This design was run with modified .lib files in place of the original ASAP7 PDK's. Gate delays, capacitances and power were changed (see the excerpt below), so these are not the results of the original ASAP7. The PDK's .lef, .gds and wire RC files are unchanged.

**src/rtl/tiny_cpu_core.sv**
```systemverilog
// Single-cycle 4-register accumulator-style core with host-loadable 16x8 imem,
// 16xDATA_W dmem, start/halt control, memory-mapped output and retire counter.
module tiny_cpu_core #(
  parameter int DATA_W = 8,
  parameter int CNT_W  = 16
) (
  input  logic              clk,
  input  logic              rst_n,
  input  logic              start,
  input  logic              load_we,
  input  logic              load_sel,
  input  logic [3:0]        load_addr,
  input  logic [DATA_W-1:0] load_data,
  output logic [DATA_W-1:0] out_data,
  output logic              out_valid,
  output logic              running,
  output logic              halted,
  output logic [3:0]        pc,
  output logic [CNT_W-1:0]  retired
);

  typedef enum logic [1:0] {
    IDLE   = 2'd0,
    RUN    = 2'd1,
    HALTED = 2'd2
  } state_t;

  localparam logic [CNT_W-1:0] CNT_ONE = {{(CNT_W-1){1'b0}}, 1'b1};

  state_t            state;
  state_t            state_next;
  logic [DATA_W-1:0] regs [4];
  logic [7:0]        imem [16];
  logic [DATA_W-1:0] dmem [16];
  logic [7:0]        instr;
  logic [7:0]        imem_wdata;
  logic [1:0]        op;
  logic [1:0]        ra;
  logic [1:0]        rb;
  logic [1:0]        func;
  logic [3:0]        imm;
  logic [DATA_W-1:0] a_val;
  logic [DATA_W-1:0] b_val;
  logic [DATA_W-1:0] alu_res;
  logic              is_halt;
  logic              begin_run;

  assign instr     = imem[pc];
  assign op        = instr[7:6];
  assign ra        = instr[5:4];
  assign rb        = instr[3:2];
  assign func      = instr[1:0];
  assign imm       = instr[3:0];
  assign a_val     = regs[ra];
  assign b_val     = regs[rb];
  assign is_halt   = (instr == 8'hFF);
  assign begin_run = start && (state != RUN);

  // Narrow data paths zero-extend into the 8-bit instruction word.
  generate
    if (DATA_W >= 8) begin : g_wide
      assign imem_wdata = load_data[7:0];
    end else begin : g_narrow
      assign imem_wdata = {{(8-DATA_W){1'b0}}, load_data};
    end
  endgenerate

  // Control state register.
  always_ff @(posedge clk or negedge rst_n) begin
    if (!rst_n) begin
      state <= IDLE;
    end else begin
      state <= state_next;
    end
  end

  // Next-state selection.
  always_comb begin
    state_next = state;
    case (state)
      IDLE:    if (start)   state_next = RUN;    else state_next = IDLE;
      RUN:     if (is_halt) state_next = HALTED; else state_next = RUN;
      HALTED:  if (start)   state_next = RUN;    else state_next = HALTED;
      default: state_next = IDLE;
    endcase
  end

  // Status outputs decoded from the state register.
  always_comb begin
    running = 1'b0;
    halted  = 1'b0;
    case (state)
      RUN:     running = 1'b1;
      HALTED:  halted  = 1'b1;
      default: begin
        running = 1'b0;
        halted  = 1'b0;
      end
    endcase
  end

  // ALU, truncated to DATA_W.
  always_comb begin
    alu_res = a_val;
    case (func)
      2'b00:   alu_res = a_val + b_val;
      2'b01:   alu_res = a_val - b_val;
      2'b10:   alu_res = a_val & b_val;
      2'b11:   alu_res = a_val ^ b_val;
      default: alu_res = a_val;
    endcase
  end

  // Datapath: execution in RUN, host loads only while not running and not starting.
  always_ff @(posedge clk or negedge rst_n) begin
    if (!rst_n) begin
      pc        <= 4'd0;
      retired   <= {CNT_W{1'b0}};
      out_data  <= {DATA_W{1'b0}};
      out_valid <= 1'b0;
      for (int i = 0; i < 4; i++)  regs[i] <= {DATA_W{1'b0}};
      for (int i = 0; i < 16; i++) imem[i] <= 8'h00;
      for (int i = 0; i < 16; i++) dmem[i] <= {DATA_W{1'b0}};
    end else begin
      out_valid <= 1'b0;
      if (begin_run) begin
        pc      <= 4'd0;
        retired <= {CNT_W{1'b0}};
      end else if (state == RUN) begin
        if (!is_halt) begin
          retired <= (&retired) ? retired : retired + CNT_ONE;
          pc      <= pc + 4'd1;
          case (op)
            2'b00: regs[ra] <= dmem[imm];
            2'b01: begin
              dmem[imm] <= a_val;
              if (imm == 4'hF) begin
                out_data  <= a_val;
                out_valid <= 1'b1;
              end
            end
            2'b10: regs[ra] <= alu_res;
            2'b11: if (a_val == {DATA_W{1'b0}}) pc <= imm;
            default: pc <= pc + 4'd1;
          endcase
        end
      end else if (load_we) begin
        if (load_sel) dmem[load_addr] <= load_data;
        else          imem[load_addr] <= imem_wdata;
      end
    end
  end

endmodule

```
**config.mk**
```make
export PLATFORM = asap7
export DESIGN_NAME = tiny_cpu_core
export DESIGN_NICKNAME = d
export VERILOG_FILES = /design/src/rtl/tiny_cpu_core.sv
export SDC_FILE = /design/constraint.sdc
export NUM_CORES = 1
export LEC_CHECK = 0
export BUFFER_PORTS_ARGS = -buffer_cell BUFx3_ASAP7_75t_R
export CAP_MARGIN = 5
export CELL_PAD_IN_SITES_DETAIL_PLACEMENT = 0
export CELL_PAD_IN_SITES_GLOBAL_PLACEMENT = 1
export CORE_MARGIN = 1.2
export CORE_UTILIZATION = 46
export CORNER = TC
export DETAILED_ROUTE_END_ITERATION = 6
export PLACE_DENSITY = 0.74
export SLEW_MARGIN = 20
export SYNTH_ARGS = -nofsm -noshare
export SYNTH_HDL_FRONTEND = slang
export SYNTH_SLANG_ARGS = --single-unit
export TC_NLDM_LIB_FILES = /design/modified/asap7sc7p5t_AO_RVT_TT_nldm_211120.lib /design/modified/asap7sc7p5t_INVBUF_RVT_TT_nldm_220122.lib /design/modified/asap7sc7p5t_OA_RVT_TT_nldm_211120.lib /design/modified/asap7sc7p5t_SIMPLE_RVT_TT_nldm_211120.lib /design/modified/asap7sc7p5t_SEQ_RVT_TT_nldm_220123.lib
```
**constraint.sdc**
```tcl
# times in ps, capacitances in fF
create_clock -name clk -period 2320 [get_ports clk]
set_clock_uncertainty 15 [all_clocks]
set_input_delay 580 -clock clk [delete_from_list [all_inputs] [get_ports clk]]
set_output_delay 580 -clock clk [all_outputs]
set_load 5 [all_outputs]
```
**asap7_excerpts/config.mk**
```make
# Some lines of asap7/config.mk
# A value set with ?= is a default, which the design's own settings replace.
export DONT_USE_CELLS          = *x1p*_ASAP7* *xp*_ASAP7*
export DONT_USE_CELLS          += SDF* ICG*
export PLACE_DENSITY ?= 0.60
export MIN_ROUTING_LAYER       ?= M2
export MIN_CLK_ROUTING_LAYER   ?= M4
export MAX_ROUTING_LAYER       ?= M7
```
**asap7_excerpts/tech.lef**
```lef
# Some lines of asap7/lef/asap7_tech_1x_201209.lef
LAYER M1
  TYPE ROUTING ;
  DIRECTION VERTICAL ;
  PITCH 0.036 ;
  WIDTH 0.018 ;
END M1
LAYER M2
  TYPE ROUTING ;
  DIRECTION HORIZONTAL ;
  WIDTH 0.018 ;
  PITCH 0.045 0.036 ;
END M2
LAYER M3
  TYPE ROUTING ;
  DIRECTION VERTICAL ;
  PITCH 0.036 ;
  WIDTH 0.018 ;
END M3
LAYER M4
  TYPE ROUTING ;
  DIRECTION HORIZONTAL ;
  PITCH 0.048 ;
  WIDTH 0.024 ;
END M4
LAYER M5
  TYPE ROUTING ;
  DIRECTION VERTICAL ;
  PITCH 0.048 ;
  WIDTH 0.024 ;
END M5
LAYER M6
  TYPE ROUTING ;
  DIRECTION HORIZONTAL ;
  PITCH 0.064 ;
  WIDTH 0.032 ;
END M6
LAYER M7
  TYPE ROUTING ;
  DIRECTION VERTICAL ;
  PITCH 0.064 ;
  WIDTH 0.032 ;
  TYPE ROUTING ;
  DIRECTION VERTICAL ;
END M7
# Some lines of asap7/lef/asap7sc7p5t_28_R_1x_220121a.lef
SITE asap7sc7p5t
  CLASS CORE ;
  SIZE 0.054 BY 0.270 ;
END asap7sc7p5t
```
**asap7_excerpts/setRC.tcl**
```tcl
# Some lines of asap7/setRC.tcl
# Resistance in kohm and capacitance in fF, per um of wire. Final timing uses extracted values instead.
set_layer_rc -layer M2 -resistance 4.62311E-02 -capacitance 1.84542E-01
set_layer_rc -layer M3 -resistance 3.63251E-02 -capacitance 1.53955E-01
set_layer_rc -layer M4 -resistance 2.03083E-02 -capacitance 1.89434E-01
set_layer_rc -layer M5 -resistance 1.93005E-02 -capacitance 1.71593E-01
set_layer_rc -layer M6 -resistance 1.18619E-02 -capacitance 1.76146E-01
set_layer_rc -layer M7 -resistance 1.25311E-02 -capacitance 1.47030E-01
set_wire_rc -signal -resistance 3.23151E-02 -capacitance 1.73323E-01
set_wire_rc -clock -resistance 5.13971E-02 -capacitance 1.44549E-01
```
**asap7_excerpts/modified/cells.lib**
```liberty
/* modified .lib: these are not the original PDK's values */
/* Excerpt of the modified library that the flow read. It holds, for a selection of cell families,
   the type with the most total area after synthesis of the first run. It also covers part of the
   worst setup path after synthesis of the first run. Delay tables are given for some arcs of that
   path, cut to the rows and columns near its slews and loads. Where several tables fit an arc's
   edges, the slowest sets its delay; tables that set no delay on this path are left out. Further
   tables are examples, with their first few index points only. All files have the units and
   conditions of the first. Everything else is left out. */
/* /design/modified/asap7sc7p5t_AO_RVT_TT_nldm_211120.lib (modified) */
library (asap7sc7p5t_AO_RVT_TT_nldm_211120) {
  delay_model : table_lookup;
  capacitive_load_unit (1,ff);
  leakage_power_unit : "1pW";
  time_unit : "1ps";
  voltage_unit : "1V";
  input_threshold_pct_fall : 50;
  input_threshold_pct_rise : 50;
  nom_voltage : 0.7;
  output_threshold_pct_fall : 50;
  output_threshold_pct_rise : 50;
  slew_lower_threshold_pct_fall : 10;
  slew_lower_threshold_pct_rise : 10;
  slew_upper_threshold_pct_fall : 90;
  slew_upper_threshold_pct_rise : 90;
  lu_table_template (delay_template_7x7_x1) {
    variable_1 : input_net_transition;
    variable_2 : total_output_net_capacitance;
  }
  cell (AO22x1_ASAP7_75t_R) {
    area : 0.13122;
    leakage_power () {
      value : 142.578;
    }
    pin (Y) {
      direction : output;
      function : "(A1 * A2) + (B1 * B2)";
      timing () {
        related_pin : "A1";
        timing_sense : positive_unate;
        timing_type : combinational;
        cell_rise (delay_template_7x7_x1) {
          index_1 ("5, 10, 20");
          index_2 ("0.72, 1.44, 2.88");
          values ( \
            "25.5186, 29.8764, 37.4872", \
            "26.9562, 31.3108, 38.9215", \
            "29.759, 34.1036, 41.7179" \
          );
        }
      }
    }
    pin (A1) {
      direction : input;
      capacitance : 0.399416;
    }
    pin (A2) {
      direction : input;
      capacitance : 0.437176;
    }
    pin (B1) {
      direction : input;
      capacitance : 0.424717;
    }
    pin (B2) {
      direction : input;
      capacitance : 0.453083;
    }
  }
}
/* /design/modified/asap7sc7p5t_INVBUF_RVT_TT_nldm_220122.lib (modified) */
library (asap7sc7p5t_INVBUF_RVT_TT_nldm_211120) {
  lu_table_template (delay_template_7x7_x1) {
    variable_1 : input_net_transition;
    variable_2 : total_output_net_capacitance;
  }
  cell (BUFx2_ASAP7_75t_R) {
    area : 0.0729;
    leakage_power () {
      value : 248.295;
    }
    pin (Y) {
      direction : output;
      function : "A";
      timing () {
        related_pin : "A";
        timing_sense : positive_unate;
        timing_type : combinational;
        cell_rise (delay_template_7x7_x1) {
          index_1 ("5, 10, 20");
          index_2 ("5.76, 11.52, 23.04");
          values ( \
            "32.9115, 47.2662, 75.6064", \
            "35.1923, 49.4616, 77.7706", \
            "39.1035, 53.3695, 81.737" \
          );
        }
      }
    }
    pin (A) {
      direction : input;
      capacitance : 0.731962;
    }
  }
  cell (INVx1_ASAP7_75t_R) {
    area : 0.04374;
    leakage_power () {
      value : 68.0412;
    }
    pin (Y) {
      direction : output;
      function : "!A";
      timing () {
        related_pin : "A";
        timing_sense : negative_unate;
        timing_type : combinational;
        cell_rise (delay_template_7x7_x1) {
          index_1 ("5, 10, 20");
          index_2 ("0.72, 1.44, 2.88");
          values ( \
            "7.45972, 10.6286, 16.8215", \
            "9.39531, 12.5452, 18.6979", \
            "12.5207, 16.4901, 22.8578" \
          );
        }
      }
    }
    pin (A) {
      direction : input;
      capacitance : 0.824504;
    }
  }
}
/* /design/modified/asap7sc7p5t_OA_RVT_TT_nldm_211120.lib (modified) */
library (asap7sc7p5t_OA_RVT_TT_nldm_211120) {
  lu_table_template (delay_template_7x7_x1) {
    variable_1 : input_net_transition;
    variable_2 : total_output_net_capacitance;
  }
  power_lut_template (power_template_7x7_x1) {
    variable_1 : input_transition_time;
    variable_2 : total_output_net_capacitance;
  }
  cell (OA21x2_ASAP7_75t_R) {
    area : 0.10206;
    leakage_power () {
      value : 231.169;
    }
    pin (Y) {
      direction : output;
      function : "(A1 * B) + (A2 * B)";
      timing () {
        related_pin : "A1";
        timing_sense : positive_unate;
        timing_type : combinational;
        cell_rise (delay_template_7x7_x1) {
          index_1 ("40, 80, 160");
          index_2 ("1.44, 2.88");
          values ( \
            "38.3333, 42.8446", \
            "47.692, 52.3246", \
            "60.4054, 65.2774" \
          );
        }
      }
      internal_power () {
        related_pin : "B";
        when : "(!A1 * A2)";
        rise_power (power_template_7x7_x1) {
          index_1 ("5, 10, 20");
          index_2 ("1.44, 2.88");
          values ( \
            "0.147604, 0.154736", \
            "0.144457, 0.151375", \
            "0.140901, 0.144103" \
          );
        }
      }
    }
    pin (A1) {
      direction : input;
      capacitance : 0.771011;
    }
    pin (A2) {
      direction : input;
      capacitance : 0.812998;
    }
    pin (B) {
      direction : input;
      capacitance : 0.795989;
    }
  }
  cell (OAI22x1_ASAP7_75t_R) {
    area : 0.1458;
    pin (Y) {
      direction : output;
      function : "(!A1 * !A2) + (!B1 * !B2)";
      timing () {
        related_pin : "B1";
        timing_sense : negative_unate;
        timing_type : combinational;
        when : "(A1 * !A2 * !B2)";
        cell_fall (delay_template_7x7_x1) {
          index_1 ("20, 40, 80");
          index_2 ("0.72, 1.44");
          values ( \
            "15.9106, 18.6697", \
            "19.9225, 23.2001", \
            "25.579, 29.819" \
          );
        }
      }
    }
    pin (A1) {
      direction : input;
      capacitance : 1.48768;
    }
    pin (A2) {
      direction : input;
      capacitance : 1.6794;
    }
    pin (B1) {
      direction : input;
      capacitance : 1.36046;
    }
    pin (B2) {
      direction : input;
      capacitance : 1.55929;
    }
  }
}
/* /design/modified/asap7sc7p5t_SIMPLE_RVT_TT_nldm_211120.lib (modified) */
library (asap7sc7p5t_SIMPLE_RVT_TT_nldm_211120) {
  lu_table_template (delay_template_7x7_x1) {
    variable_1 : input_net_transition;
    variable_2 : total_output_net_capacitance;
  }
  power_lut_template (power_template_7x7_x1) {
    variable_1 : input_transition_time;
    variable_2 : total_output_net_capacitance;
  }
  cell (AND3x1_ASAP7_75t_R) {
    area : 0.08748;
    leakage_power () {
      value : 169.277;
    }
    pin (Y) {
      direction : output;
      function : "(A * B * C)";
    }
    pin (A) {
      direction : input;
      capacitance : 0.542575;
    }
    pin (B) {
      direction : input;
      capacitance : 0.508774;
    }
    pin (C) {
      direction : input;
      capacitance : 0.508107;
    }
  }
  cell (AND4x1_ASAP7_75t_R) {
    area : 0.10206;
    pin (Y) {
      direction : output;
      function : "(A * B * C * D)";
      timing () {
        related_pin : "D";
        timing_sense : positive_unate;
        timing_type : combinational;
        cell_rise (delay_template_7x7_x1) {
          index_1 ("80, 160");
          index_2 ("0.72, 1.44");
          values ( \
            "40.4938, 44.9966", \
            "46.5367, 51.2325" \
          );
        }
      }
    }
    pin (A) {
      direction : input;
      capacitance : 0.54705;
    }
    pin (B) {
      direction : input;
      capacitance : 0.508319;
    }
    pin (C) {
      direction : input;
      capacitance : 0.50536;
    }
    pin (D) {
      direction : input;
      capacitance : 0.522357;
    }
  }
  cell (FAx1_ASAP7_75t_R) {
    area : 0.20412;
    leakage_power () {
      value : 182.483;
    }
    pin (CON) {
      direction : output;
      function : "(!A * !B) + (!A * !CI) + (!B * !CI)";
      timing () {
        related_pin : "A";
        timing_sense : negative_unate;
        timing_type : combinational;
        cell_rise (delay_template_7x7_x1) {
          index_1 ("5, 10");
          index_2 ("0.72, 1.44");
          values ( \
            "16.5149, 21.3595", \
            "17.8905, 22.7814" \
          );
        }
      }
    }
    pin (SN) {
      direction : output;
      function : "(A * B * !CI) + (A * !B * CI) + (!A * B * CI) + (!A * !B * !CI)";
    }
    pin (A) {
      direction : input;
      capacitance : 1.84523;
    }
    pin (B) {
      direction : input;
      capacitance : 2.01668;
    }
    pin (CI) {
      direction : input;
      capacitance : 1.5094;
    }
  }
  cell (NAND2x1_ASAP7_75t_R) {
    area : 0.08748;
    leakage_power () {
      value : 142.327;
    }
    pin (Y) {
      direction : output;
      function : "(!A) + (!B)";
      timing () {
        related_pin : "A";
        timing_sense : negative_unate;
        timing_type : combinational;
        cell_rise (delay_template_7x7_x1) {
          index_1 ("5, 10");
          index_2 ("0.72, 1.44, 2.88");
          values ( \
            "9.02808, 11.6069, 16.6368", \
            "10.5205, 13.184, 18.1971" \
          );
        }
      }
      internal_power () {
        related_pin : "B";
        rise_power (power_template_7x7_x1) {
          index_1 ("5, 10");
          index_2 ("0.72, 1.44, 2.88");
          values ( \
            "0.118276, 0.122981, 0.126792", \
            "0.113623, 0.117309, 0.121573" \
          );
        }
      }
    }
    pin (A) {
      direction : input;
      capacitance : 1.27734;
    }
    pin (B) {
      direction : input;
      capacitance : 1.27753;
    }
  }
  cell (NOR2x1_ASAP7_75t_R) {
    area : 0.08748;
    leakage_power () {
      value : 86.1659;
    }
    pin (Y) {
      direction : output;
      function : "(!A * !B)";
      timing () {
        related_pin : "B";
        timing_sense : negative_unate;
        timing_type : combinational;
        cell_rise (delay_template_7x7_x1) {
          index_1 ("20, 40");
          index_2 ("2.88, 5.76, 11.52");
          values ( \
            "25.0827, 38.1602, 64.1129", \
            "32.3183, 45.7589, 71.7784" \
          );
        }
      }
    }
    pin (A) {
      direction : input;
      capacitance : 1.38188;
    }
    pin (B) {
      direction : input;
      capacitance : 1.40371;
    }
  }
  cell (OR3x1_ASAP7_75t_R) {
    area : 0.08748;
    leakage_power () {
      value : 110.641;
    }
    pin (Y) {
      direction : output;
      function : "(A) + (B) + (C)";
      timing () {
        related_pin : "A";
        timing_sense : positive_unate;
        timing_type : combinational;
        cell_rise (delay_template_7x7_x1) {
          index_1 ("5, 10");
          index_2 ("0.72, 1.44, 2.88");
          values ( \
            "11.1759, 13.7466, 18.6318", \
            "12.5835, 15.1493, 20.0422" \
          );
        }
      }
    }
    pin (A) {
      direction : input;
      capacitance : 0.63883;
    }
    pin (B) {
      direction : input;
      capacitance : 0.597307;
    }
    pin (C) {
      direction : input;
      capacitance : 0.597616;
    }
  }
  cell (TIEHIx1_ASAP7_75t_R) {
    area : 0.04374;
    leakage_power () {
      value : 1.36786;
    }
    pin (H) {
      direction : output;
      function : "1";
    }
  }
  cell (XNOR2x2_ASAP7_75t_R) {
    area : 0.16038;
    leakage_power () {
      value : 201.056;
    }
    pin (Y) {
      direction : output;
      function : "(A * B) + (!A * !B)";
      timing () {
        related_pin : "A";
        timing_sense : positive_unate;
        timing_type : combinational;
        when : "B";
        cell_rise (delay_template_7x7_x1) {
          index_1 ("5, 10, 20");
          index_2 ("1.44, 2.88, 5.76");
          values ( \
            "25.0254, 29.2488, 36.5017", \
            "26.3449, 30.5677, 37.8221", \
            "28.914, 33.1229, 40.3502" \
          );
        }
      }
    }
    pin (A) {
      direction : input;
      capacitance : 1.05047;
    }
    pin (B) {
      direction : input;
      capacitance : 1.01558;
    }
  }
}
/* /design/modified/asap7sc7p5t_SEQ_RVT_TT_nldm_220123.lib (modified) */
library (asap7sc7p5t_SEQ_RVT_TT_nldm_220123) {
  lu_table_template (delay_template_7x7) {
    variable_1 : input_net_transition;
    variable_2 : total_output_net_capacitance;
  }
  power_lut_template (passive_power_template_7x1) {
    variable_1 : input_transition_time;
  }
  cell (DFFASRHQNx1_ASAP7_75t_R) {
    area : 0.37908;
    leakage_power () {
      value : 369.35;
    }
    pin (QN) {
      direction : output;
      function : "IQN";
      timing () {
        related_pin : "CLK";
        timing_sense : non_unate;
        timing_type : rising_edge;
        cell_rise (delay_template_7x7) {
          index_1 ("5, 10, 20");
          index_2 ("0.72, 1.44, 2.88");
          values ( \
            "38.4645, 42.3544, 48.7512", \
            "39.758, 43.6467, 50.0478", \
            "42.2746, 46.1762, 52.5704" \
          );
        }
      }
    }
    pin (CLK) {
      direction : input;
      capacitance : 0.444383;
      internal_power () {
        when : "(!D * !RESETN * !SETN * !QN)";
        rise_power (passive_power_template_7x1) {
          index_1 ("5, 10, 20");
          values ( \
            "0.283035, 0.279954, 0.274782" \
          );
        }
      }
    }
    pin (D) {
      direction : input;
      capacitance : 0.539212;
    }
    pin (RESETN) {
      direction : input;
      capacitance : 0.710198;
    }
    pin (SETN) {
      direction : input;
      capacitance : 1.03627;
    }
    ff (IQN,IQNN) {
      clear : "!SETN";
      clocked_on : "CLK";
      next_state : "!D";
      preset : "!RESETN";
    }
  }
}
```
(results with the modified .lib)
# ---- Yosys cells after proc, flatten, opt, wreduce, memory -nomap -nowiden
# Index checks and enable logic that the tools add are counted.
dict set report word_totals {
  reg_bits 319
  input_bits 17
  out_inout_bits 31
  elab_cells 148
}
dict set report op_classes {
  n_addsub 4
  magnitude_cmp 8
  n_eq_ne 15
  n_mux 50
  bitwise_logic 11
  reduce_logical 19
}
# cell count
set ops {}
lappend ops {{128-bit 2-to-1 mux} 5}
lappend ops {{128-bit bitwise mux} 3}
lappend ops {{8-bit 2-to-1 mux} 11}
lappend ops {{8-bit binary-select mux with 4-bit select} 2}
lappend ops {{32-bit bitwise mux} 2}
lappend ops {{8-bit demux with 4-bit select} 2}
lappend ops {{16-bit 2-to-1 mux} 4}
lappend ops {{32-bit one-hot mux with 2 select lines} 1}
lappend ops {{8-bit binary-select mux with 2-bit select} 2}
lappend ops {{8-bit one-hot mux with 4 select lines} 1}
lappend ops {{4-bit 2-to-1 mux} 5}
lappend ops {{16-bit by 1-bit adder with 16-bit output, second input constant} 1}
lappend ops {{8-bit demux with 2-bit select} 1}
lappend ops {{16-bit AND reduction} 1}
lappend ops {{5-bit >= comparator, second input constant} 3}
lappend ops {{4-bit NOT with 5-bit output} 3}
lappend ops {{2-bit == test, second input constant} 5}
lappend ops {{5-bit by 1-bit less-than comparator with 1-bit output, second input constant} 2}
lappend ops {{5-bit AND reduction} 2}
lappend ops {{8-bit adder} 1}
lappend ops {{8-bit AND} 1}
lappend ops {{8-bit == test, second input constant} 1}
lappend ops {{8-bit zero test} 1}
lappend ops {{1-bit 2-to-1 mux} 8}
lappend ops {{other kinds (19)} 39}

# ---- Depth between registers and ports, before layout
# Gate-level depths: netlist of the first run.
dict set report depth {
  ltp_word 14
  ltp_mapped 24
  ltp_nobuf 18
}

# ---- Worst setup path before layout of the first run
# Ideal clock, no wire load.
dict set report synth_path {
  path_kind {input to register}
  from {input load_addr[3]}
  to {register dmem[102] (netlist name)}
  setup_ps 8.8
  t_arrival_ps 873.1
  t_required_ps 2296.2
  path_slack_ps 1423.0
  stages 7
  n_path_buf 3
  cell_sequence {BUFx2 NOR2x1 AND4x1 BUFx2 OA21x2 BUFx2 OAI22x1}
}
dict set report synth_between {
  elab_chain_len 9
  elab_cells_between_ends 10
  cone_classes {2 x order compare; 6 x mux; 1 x bitwise; 1 x reduce/logical}
}
# element line_no
set synth_rtl {}
lappend synth_rtl {{from (decl)} 12} ;# input logic [3:0] load_addr,
lappend synth_rtl {{4-bit NOT with 5-bit output (implied by the code) (*)} 148} ;# if (load_sel) dmem[load_addr] <= load_data;
lappend synth_rtl {{5-bit >= comparator (implied by the code) or 5-bit by 1-bit less-than comparator with 1-bit output (tied branches)} 148}
lappend synth_rtl {{1-bit logical AND (implied by the code)} 148}
lappend synth_rtl {{8-bit 2-to-1 mux (implied by the code)} 148}
lappend synth_rtl {{8-bit demux with 4-bit select (*)} 148}
lappend synth_rtl {{128-bit bitwise mux (*)} 148}
lappend synth_rtl {{128-bit 2-to-1 mux (*)} 148}
lappend synth_rtl {{128-bit 2-to-1 mux (*)} 147} ;# end else if (load_we) begin
lappend synth_rtl {{128-bit 2-to-1 mux (*)} 129} ;# end else if (state == RUN) begin
lappend synth_rtl {{to (signal, indexed assignment)} 136} ;# dmem[imm] <= a_val;
lappend synth_rtl {{to (signal, indexed assignment)} 148}
lappend synth_rtl {{to (decl)} 34} ;# logic [DATA_W-1:0] dmem [16];
# Mark *: on every way between the ends. The rest lies on a longest branch, timed or not. The select of a mux whose other input is x is not followed.
# A chain may end at the register's enable or synchronous reset.

# ---- Worst setup path after layout of the first run
dict set report layout_path {
  from {register pc[1]}
  to {register regs[14] (netlist name)}
}
dict set report layout_between {
  elab_chain_len 12
  elab_cells_between_ends 39
  cone_classes {2 x add/sub; 2 x order compare; 5 x eq/ne; 18 x mux; 7 x bitwise; 5 x reduce/logical}
}
# element line_no
set layout_rtl {}
lappend layout_rtl {{from (decl)} 18} ;# output logic [3:0] pc,
lappend layout_rtl {{from (signal assigned)} 132} ;# pc <= pc + 4'd1;
lappend layout_rtl {{from (signal assigned)} 143} ;# 2'b11: if (a_val == {DATA_W{1'b0}}) pc <= imm;
lappend layout_rtl {{from (signal assigned)} 144} ;# default: pc <= pc + 4'd1;
lappend layout_rtl {{4-bit NOT with 5-bit output (implied by the code) (*)} 48} ;# assign instr = imem[pc];
lappend layout_rtl {{8-bit binary-select mux with 4-bit select (*)} 48}
lappend layout_rtl {{8-bit 2-to-1 mux (implied by the code) (*) (2 in a row)} 48}
lappend layout_rtl {{2-bit NOT with 3-bit output, on equally long branches} -}
lappend layout_rtl {{8-bit binary-select mux with 2-bit select, on equally long branches} {54, 55}}
lappend layout_rtl {{8-bit 2-to-1 mux, on equally long branches (2 in a row)} {54, 55}}
lappend layout_rtl {{8-bit subtractor (tied with other cells)} 107} ;# 2'b01: alu_res = a_val - b_val;
lappend layout_rtl {{8-bit one-hot mux with 4 select lines} 105} ;# case (func)
lappend layout_rtl {{32-bit bitwise mux} 142} ;# 2'b10: regs[ra] <= alu_res;
lappend layout_rtl {{32-bit one-hot mux with 2 select lines} 133} ;# case (op)
lappend layout_rtl {{to (signal, indexed assignment)} 134} ;# 2'b00: regs[ra] <= dmem[imm];
lappend layout_rtl {{to (signal, indexed assignment)} 142}
lappend layout_rtl {{to (decl)} 32} ;# logic [DATA_W-1:0] regs [4];
# Marked as above.

# ---- Cells and area after synthesis of the first run, for the excerpt's cell types
# cell count area_um2
set synth_cell_usage {}
lappend synth_cell_usage {DFFASRHQNx1 319 120.927}
lappend synth_cell_usage {OA21x2 205 20.922}
lappend synth_cell_usage {NAND2x1 201 17.583}
lappend synth_cell_usage {AO22x1 117 15.353}
lappend synth_cell_usage {BUFx2 191 13.924}
lappend synth_cell_usage {INVx1 221 9.667}
lappend synth_cell_usage {OAI22x1 50 7.290}
lappend synth_cell_usage {AND3x1 68 5.949}
lappend synth_cell_usage {NOR2x1 58 5.074}
lappend synth_cell_usage {OR3x1 56 4.899}
lappend synth_cell_usage {XNOR2x2 18 2.887}
lappend synth_cell_usage {AND4x1 6 0.612}
lappend synth_cell_usage {FAx1 2 0.408}
lappend synth_cell_usage {TIEHIx1 1 0.044}
lappend synth_cell_usage {{other types (32)} 611 67.622}
lappend synth_cell_usage {{all cells} 2124 293.160}

# ---- Worst setup path after synthesis of the first run, arc by arc
# Ideal clock, no wire load.
dict set report synth_path_start {
  path_kind {input to register}
  input_arrival_ps 580.0
}
# cell pins edge_in_out in_slew_ps load_cap_fF cell_delay_ps out_arrival_ps
set synth_path_arcs {}
lappend synth_path_arcs {BUFx2 {A to Y} {fall to fall} 0.0 6.06 31.7 611.7}
lappend synth_path_arcs {NOR2x1 {B to Y} {fall to rise} 30.5 7.43 49.7 661.4}
lappend synth_path_arcs {AND4x1 {D to Y} {rise to rise} 80.2 0.73 40.6 702.0}
lappend synth_path_arcs {BUFx2 {A to Y} {rise to rise} 16.5 11.08 50.9 752.9}
lappend synth_path_arcs {OA21x2 {A1 to Y} {rise to rise} 64.3 0.73 41.8 794.7}
lappend synth_path_arcs {BUFx2 {A to Y} {rise to rise} 13.1 13.11 54.6 849.3}
lappend synth_path_arcs {OAI22x1 {B1 to Y} {rise to fall} 75.3 0.54 23.9 873.1}
dict set report synth_capture {
  t_arrival_ps 873.1
  t_required_ps 2296.2
  path_slack_ps 1423.0
}

(results with the modified .lib)
==> flow_metrics.tcl, run 1 <==
set metrics [dict create \
    cts_tree "done" \
    grt_use_total 0.122 \
    diodes 0 \
    tns_ps 0 \
    drv_slew 0 \
    r2r_slack_ps 1196 \
    hold_viol 0 \
    wl_mm 8.01 \
    vias 22600 \
    gp_congestion 0.586 \
    max_stage_delay_ps 118 \
    cts_max_level 1 \
    cts_inserted_buffers 17 \
    reg2regPathDepth 20 \
    antenna_left 0 \
    cp_cell_sequence "BUFx6f > INVx1 > OA211x2 > OA21x2 > OAI21x1 > BUFx3 > NAND2x1 > BUFx3 > NAND2x1 > AND2x2 > XNOR2x2 > FAx1 > OA21x2 > OA211x2 > AOI221x1 > AOI22x1 > OA31x2 > OA211x2 > OR3x1 > AO21x2" \
    period_minus_slack_ps 1124 \
    clkSinkCount 319 \
    cts_setup_buffers 0 \
    wl_m2_mm 3.11 \
    dieArea_sq_um 764 \
    slew_headroom 0.105 \
    place_inst 2535 \
    ctsRootBufferMaster "BUFx8" \
    status "finished, final reports clean" \
    cp_slowest_cell "INVx1" \
    netlist_area_sq_um 293 \
    drive_gt1_frac 0.228 \
    post-route-period-util 0.484 \
    via_per_inst 8.82 \
    grt_pass1_wl_mm 11.7 \
    required_ps 2407 \
    instances_no_fill 2566 \
    synthArstFlopShare 1.00 \
    ctsHoldBuffers 0 \
    syn_to_final_growth_pct 6.08 \
    max_freq_mhz 890 \
    m4RoutedLength_mm 1.10 \
    timing.hold.ws_ps 34.0 \
    crit_top_cell "OA211x2" \
    wl_per_cell_um 3.12 \
    ios 48 \
    drt_iter0_markers 676 \
    rsz0062_at_grt "false" \
    cts_max_path_buffers 3 \
    clk_pin_slew_ps 23 \
    startpoint "pc[1]" \
    min_to "imem[4]" \
    start_kind "register" \
    worst_pin_slew_ps 286 \
    endpoint_kind "register" \
    hp-start "imem[4]" \
    fill_cells 3241 \
    ys_seq_area_frac 0.412 \
    cp_data_arrival_time_ps 1211 \
    maxCapViolations 0 \
    nNetsFinal 2344 \
    crit_fanout 67 \
    worstHoldPathCells 1 \
    synth_cell_types 46 \
    synth_cells 2124 \
    timing.rr.start "pc[1]" \
    hold_path.class "register to register" \
    ys_warn_count 1 \
    synth_ff_type "DFFASRHQNx1" \
    grt_max_degree 105 \
    r2r-end "regs[14]" \
    setup_viol 0 \
    core_area_sq_um 625 \
    path_buf_inv 4 \
    clock_latency_ps 124 \
    port_buffers 47 \
    synth-seq-cells 319 \
    drc 0 \
    start_util 0.469 \
    criticalPathCategory "register to register" \
    grt_pass1_vias 18800 \
    dpl.hpwl_mm 5.07 \
    critical-path-top-delay-family "compound AO/OA/AOI/OAI gates" \
    first_pass_iters 5 \
    die_width_um 27.6 \
    route.m3.wl_mm 3.71 \
    cts_resized 0 \
    num_rows 92 \
    synth.avg_cell_area_sq_um 0.138 \
    overflow 0 \
    die_h_um 27.6 \
]
-- layer usage --
layer  up-vias  part of all wire  track usage
M6           0                 0            0
M4          95              0.14       0.0324
M5           0             0.012       0.0115
M2       13100              0.39        0.323
M3        1817              0.46        0.232
M7           -                 0            0
M1        7587                 -            -
-- how the worst max path moves through the flow --
stage	to	slack (ps)	cells after the start
after global placement	regs[6]	1217	20
after CTS	regs[14]	1207	20
after global routing	regs[14]	1164	20
after floorplan	dmem[102]	1423	7
after detailed placement	regs[6]	1210	20
final	regs[14]	1196	20
-- synthesized netlist by cell type, types with 2 or more instances --
| cell type | number | share of area |
|---|---|---|
| BUFx2 | 191 | 0.047 |
| OAI21x1 | 30 | 0.012 |
| AO221x1 | 6 | 0.0030 |
| AND2x2 | 59 | 0.018 |
| AOI221x1 | 4 | 0.0028 |
| NOR3x1 | 3 | 0.0016 |
| OA211x2 | 93 | 0.037 |
| BUFx6f | 8 | 0.0040 |
| XOR2x2 | 4 | 0.0022 |
| BUFx3 | 15 | 0.0045 |
| OA21x2 | 205 | 0.071 |
| AND5x1 | 2 | 0.00080 |
| OA222x2 | 7 | 0.0042 |
| AO21x2 | 4 | 0.0014 |
| OA33x2 | 4 | 0.0020 |
| AND4x1 | 6 | 0.0021 |
| OR2x2 | 15 | 0.0045 |
| NOR2x1 | 58 | 0.017 |
| OR4x1 | 15 | 0.0052 |
| AOI22x1 | 45 | 0.022 |
| OR5x1 | 6 | 0.0024 |
| FAx1 | 2 | 0.0014 |
| XNOR2x2 | 18 | 0.0098 |
| NAND2x1 | 201 | 0.060 |
| DFFASRHQNx1 | 319 | 0.41 |
| AOI21x1 | 21 | 0.0084 |
| AO22x1 | 117 | 0.052 |
| AO21x1 | 172 | 0.051 |
| AND3x1 | 68 | 0.020 |
| AOI211x1 | 5 | 0.0030 |
| OA31x2 | 7 | 0.0052 |
| AO32x1 | 74 | 0.029 |
| BUFx4f | 2 | 0.00080 |
| INVx1 | 221 | 0.033 |
| MAJx2 | 2 | 0.00090 |
| OAI22x1 | 50 | 0.025 |
| OR3x1 | 56 | 0.017 |
-- layout make-up --
class                      instances  area [sq um]  area share
clock buffer                      23          5.85      0.0188
timing repair buffer              80          7.42      0.0239
tap                              231          6.74      0.0217
inverter                         222          9.72      0.0313
clock inverter                     6         0.539     0.00173
tie                              319          14.0      0.0449
multi-input combinational       1366           146       0.469
sequential                       319           121       0.389
-- state kept, by name, summed over array words and instances (netlist names) --
register   count
regs          32
pc             4
imem         128
out_valid      1
out_data       8
retired       16
state          2
dmem         128
-- logic make-up after synthesis --
logic type                 Yosys count  synth area share
AOI/OAI and AO/OA                  848             0.333
buffers and inverters              438            0.0899
other                                1          0.000149
and+or+nand+nor                    491             0.150
adders and majority gates            4           0.00229
xor gates and xnor gates            23            0.0126
DFF                                319             0.412
-- metrics by stage --
step / util / cell area (sq um) / worst slack (ps)
2_1_floorplan: - / 307 / 1423
3_3_place_gp: 0.487 / 304 / 1217
3_5_place_dp: 0.487 / 304 / 1210
4_1_cts: 0.497 / 311 / 1207
5_1_grt: 0.498 / 311 / 1164
6_report: 0.498 / 311 / 1196
-- layout by cell type (no fill, tap or decap), types with 18 or more instances in the layout --
cell type,Yosys,final
DFFASRHQNx1,319,319
TIEHIx1,1,319
INVx1,221,221
OA21x2,205,205
NAND2x1,201,201
AO21x1,172,172
AO22x1,117,117
OA211x2,93,93
AO32x1,74,74
BUFx3,15,72
AND3x1,68,68
AND2x2,59,59
NOR2x1,58,58
OR3x1,56,56
OAI22x1,50,50
AOI22x1,45,45
OAI21x1,30,30
AOI21x1,21,21
XNOR2x2,18,18
Power of run 1 is not shown: default switching activity piles up to over one toggle a cycle in this logic, so the estimate is an artifact.
==> inputs of run 2 (changes only) <==
- PLACE_DENSITY: 0.74 -> 0.77
- clock period: 2320 -> 925 ps (I/O delays scaled with it)
(results with the modified .lib)
==> run 2 against run 1 <==
  * Cell area grew 0.80%
  * Die area unchanged
  * Worst hold slack worse by 1.6 ps
  * Register-to-register slack got worse by 1200 ps
  * Global-route usage shrank 0.079 points
==> flow_metrics.tcl, run 2 (same netlist as run 1, synthesis figures left out) <==
set metrics [dict create \
    place_inst 2540 \
    drc 0 \
    hold_path.class "register to register" \
    crit_fanout 77 \
    grt_pass1_vias 18900 \
    grt_pass1_wl_mm 11.7 \
    wl_per_cell_um 3.11 \
    rsz0062_at_grt "false" \
    fill_cells 3205 \
    first_pass_iters 4 \
    cp_cell_sequence "BUFx6f > OA211x2 > OA33x2 > NAND2x1 > BUFx3 > AO32x1 > AND2x2 > XNOR2x2 > FAx1 > OA21x2 > OA211x2 > AOI221x1 > AOI22x1 > OA31x2 > OA211x2 > OR3x1 > AO21x1" \
    dpl.hpwl_mm 5.14 \
    endpoint_kind "register" \
    wl_m2_mm 2.98 \
    period_minus_slack_ps 901 \
    overflow 0 \
    max_freq_mhz 1110 \
    die_width_um 27.6 \
    syn_to_final_growth_pct 6.93 \
    start_kind "register" \
    ctsHoldBuffers 0 \
    ios 48 \
    cts_max_level 1 \
    drive_gt1_frac 0.231 \
    port_buffers 47 \
    required_ps 1013 \
    setup_viol 0 \
    vias 22700 \
    gp_congestion 0.585 \
    diodes 0 \
    fin_ws_ps 24.1 \
    grt_max_degree 134 \
    cts_max_path_buffers 3 \
    start_util 0.469 \
    m4RoutedLength_mm 1.20 \
    place_ws_ps 65.5 \
    grt_use_total 0.121 \
    slew_headroom 0.263 \
    cts_inserted_buffers 16 \
    criticalPathCategory "register to register" \
    num_rows 92 \
    ctsRootBufferMaster "BUFx8" \
    clk_pin_slew_ps 26 \
    post-route-period-util 0.974 \
    max_stage_delay_ps 114 \
    antenna_left 0 \
    nNetsFinal 2354 \
    cts_tree "done" \
    cp_slowest_cell "OA211x2" \
    instances_no_fill 2575 \
    wl_mm 8.00 \
    crit_top_cell "OA211x2" \
    cp_data_arrival_time_ps 989 \
    r2r_slack_ps 24 \
    top_regs "dmem x128, imem x128, regs x32" \
    clkSinkCount 319 \
    route.m3.wl_mm 3.71 \
    drv_slew 0 \
    maxCapViolations 0 \
    tns_ps 0 \
    via_per_inst 8.80 \
    core_area_sq_um 625 \
    worst_pin_slew_ps 236 \
    clock_latency_ps 123 \
    drt_iter0_markers 742 \
    cts_setup_buffers 0 \
    hold_viol 0 \
    status "finished, final reports clean" \
    dieArea_sq_um 764 \
    layout_common_cells "DFFASRHQNx1, TIEHIx1, INVx1" \
    cts_resized 0 \
    die_h_um 27.6 \
]
-- run 2: cell types whose count changed in the layout (fill, tap and decap cells not counted), sizes merged --
cell	delta
INV	-4
BUF	+13
-- run 2: critical path: cells and delay by family (launching register included) --
family,cells,cell delay (ps)
AO/OA/AOI/OAI,10,482
buffers and inverters,2,107
AND/OR/NAND/NOR,3,84
flip-flops,1,56
XOR/XNOR,1,42
adder cells (fa/ha/maj),1,41
-- run 2: final timing paths --
| check | endpoint | cells past startpoint | from |
|---|---|---|---|
| hold reg to reg | imem[48] | 1 | imem[48] |
| setup / recovery | regs[30] | 17 | pc[0] |
| max in group asynchronous | imem[122] | 4 | rst_n |
| min in group asynchronous | retired[1] | 1 | rst_n |
| hold / removal | imem[48] | 1 | imem[48] |
| setup reg to reg | regs[30] | 17 | pc[0] |
-- run 2: layout make-up --
class	count	area, sq um	area share
multi-input cells	1366	146	0.465
well taps	231	6.74	0.0215
repair buffers	91	10.1	0.0323
inverters	222	9.72	0.0310
tie cells	319	14.0	0.0445
flip-flops and latches	319	121	0.386
clock inverters	2	0.146	0.000465
clock buffers	25	6.04	0.0193
-- run 2: routing by layer --
layer,vias up,share of wire,track usage
M1,7606,-,-
M2,12900,0.37,0.320
M3,2013,0.46,0.231
M4,131,0.15,0.0316
M5,0,0.014,0.0127
M6,0,0,0
M7,-,0,0.000219
-- run 2: per-stage QoR --
stage          hold WS [ps]  utilization  cell area [sq um]
6_report               32.5        0.501                313
5_1_grt                34.7        0.501                313
4_1_cts                33.3        0.498                311
3_5_place_dp           33.8        0.488                305
3_3_place_gp           33.2        0.488                305
2_1_floorplan          30.9            -                307
Power of run 2 is left out for the same reason.
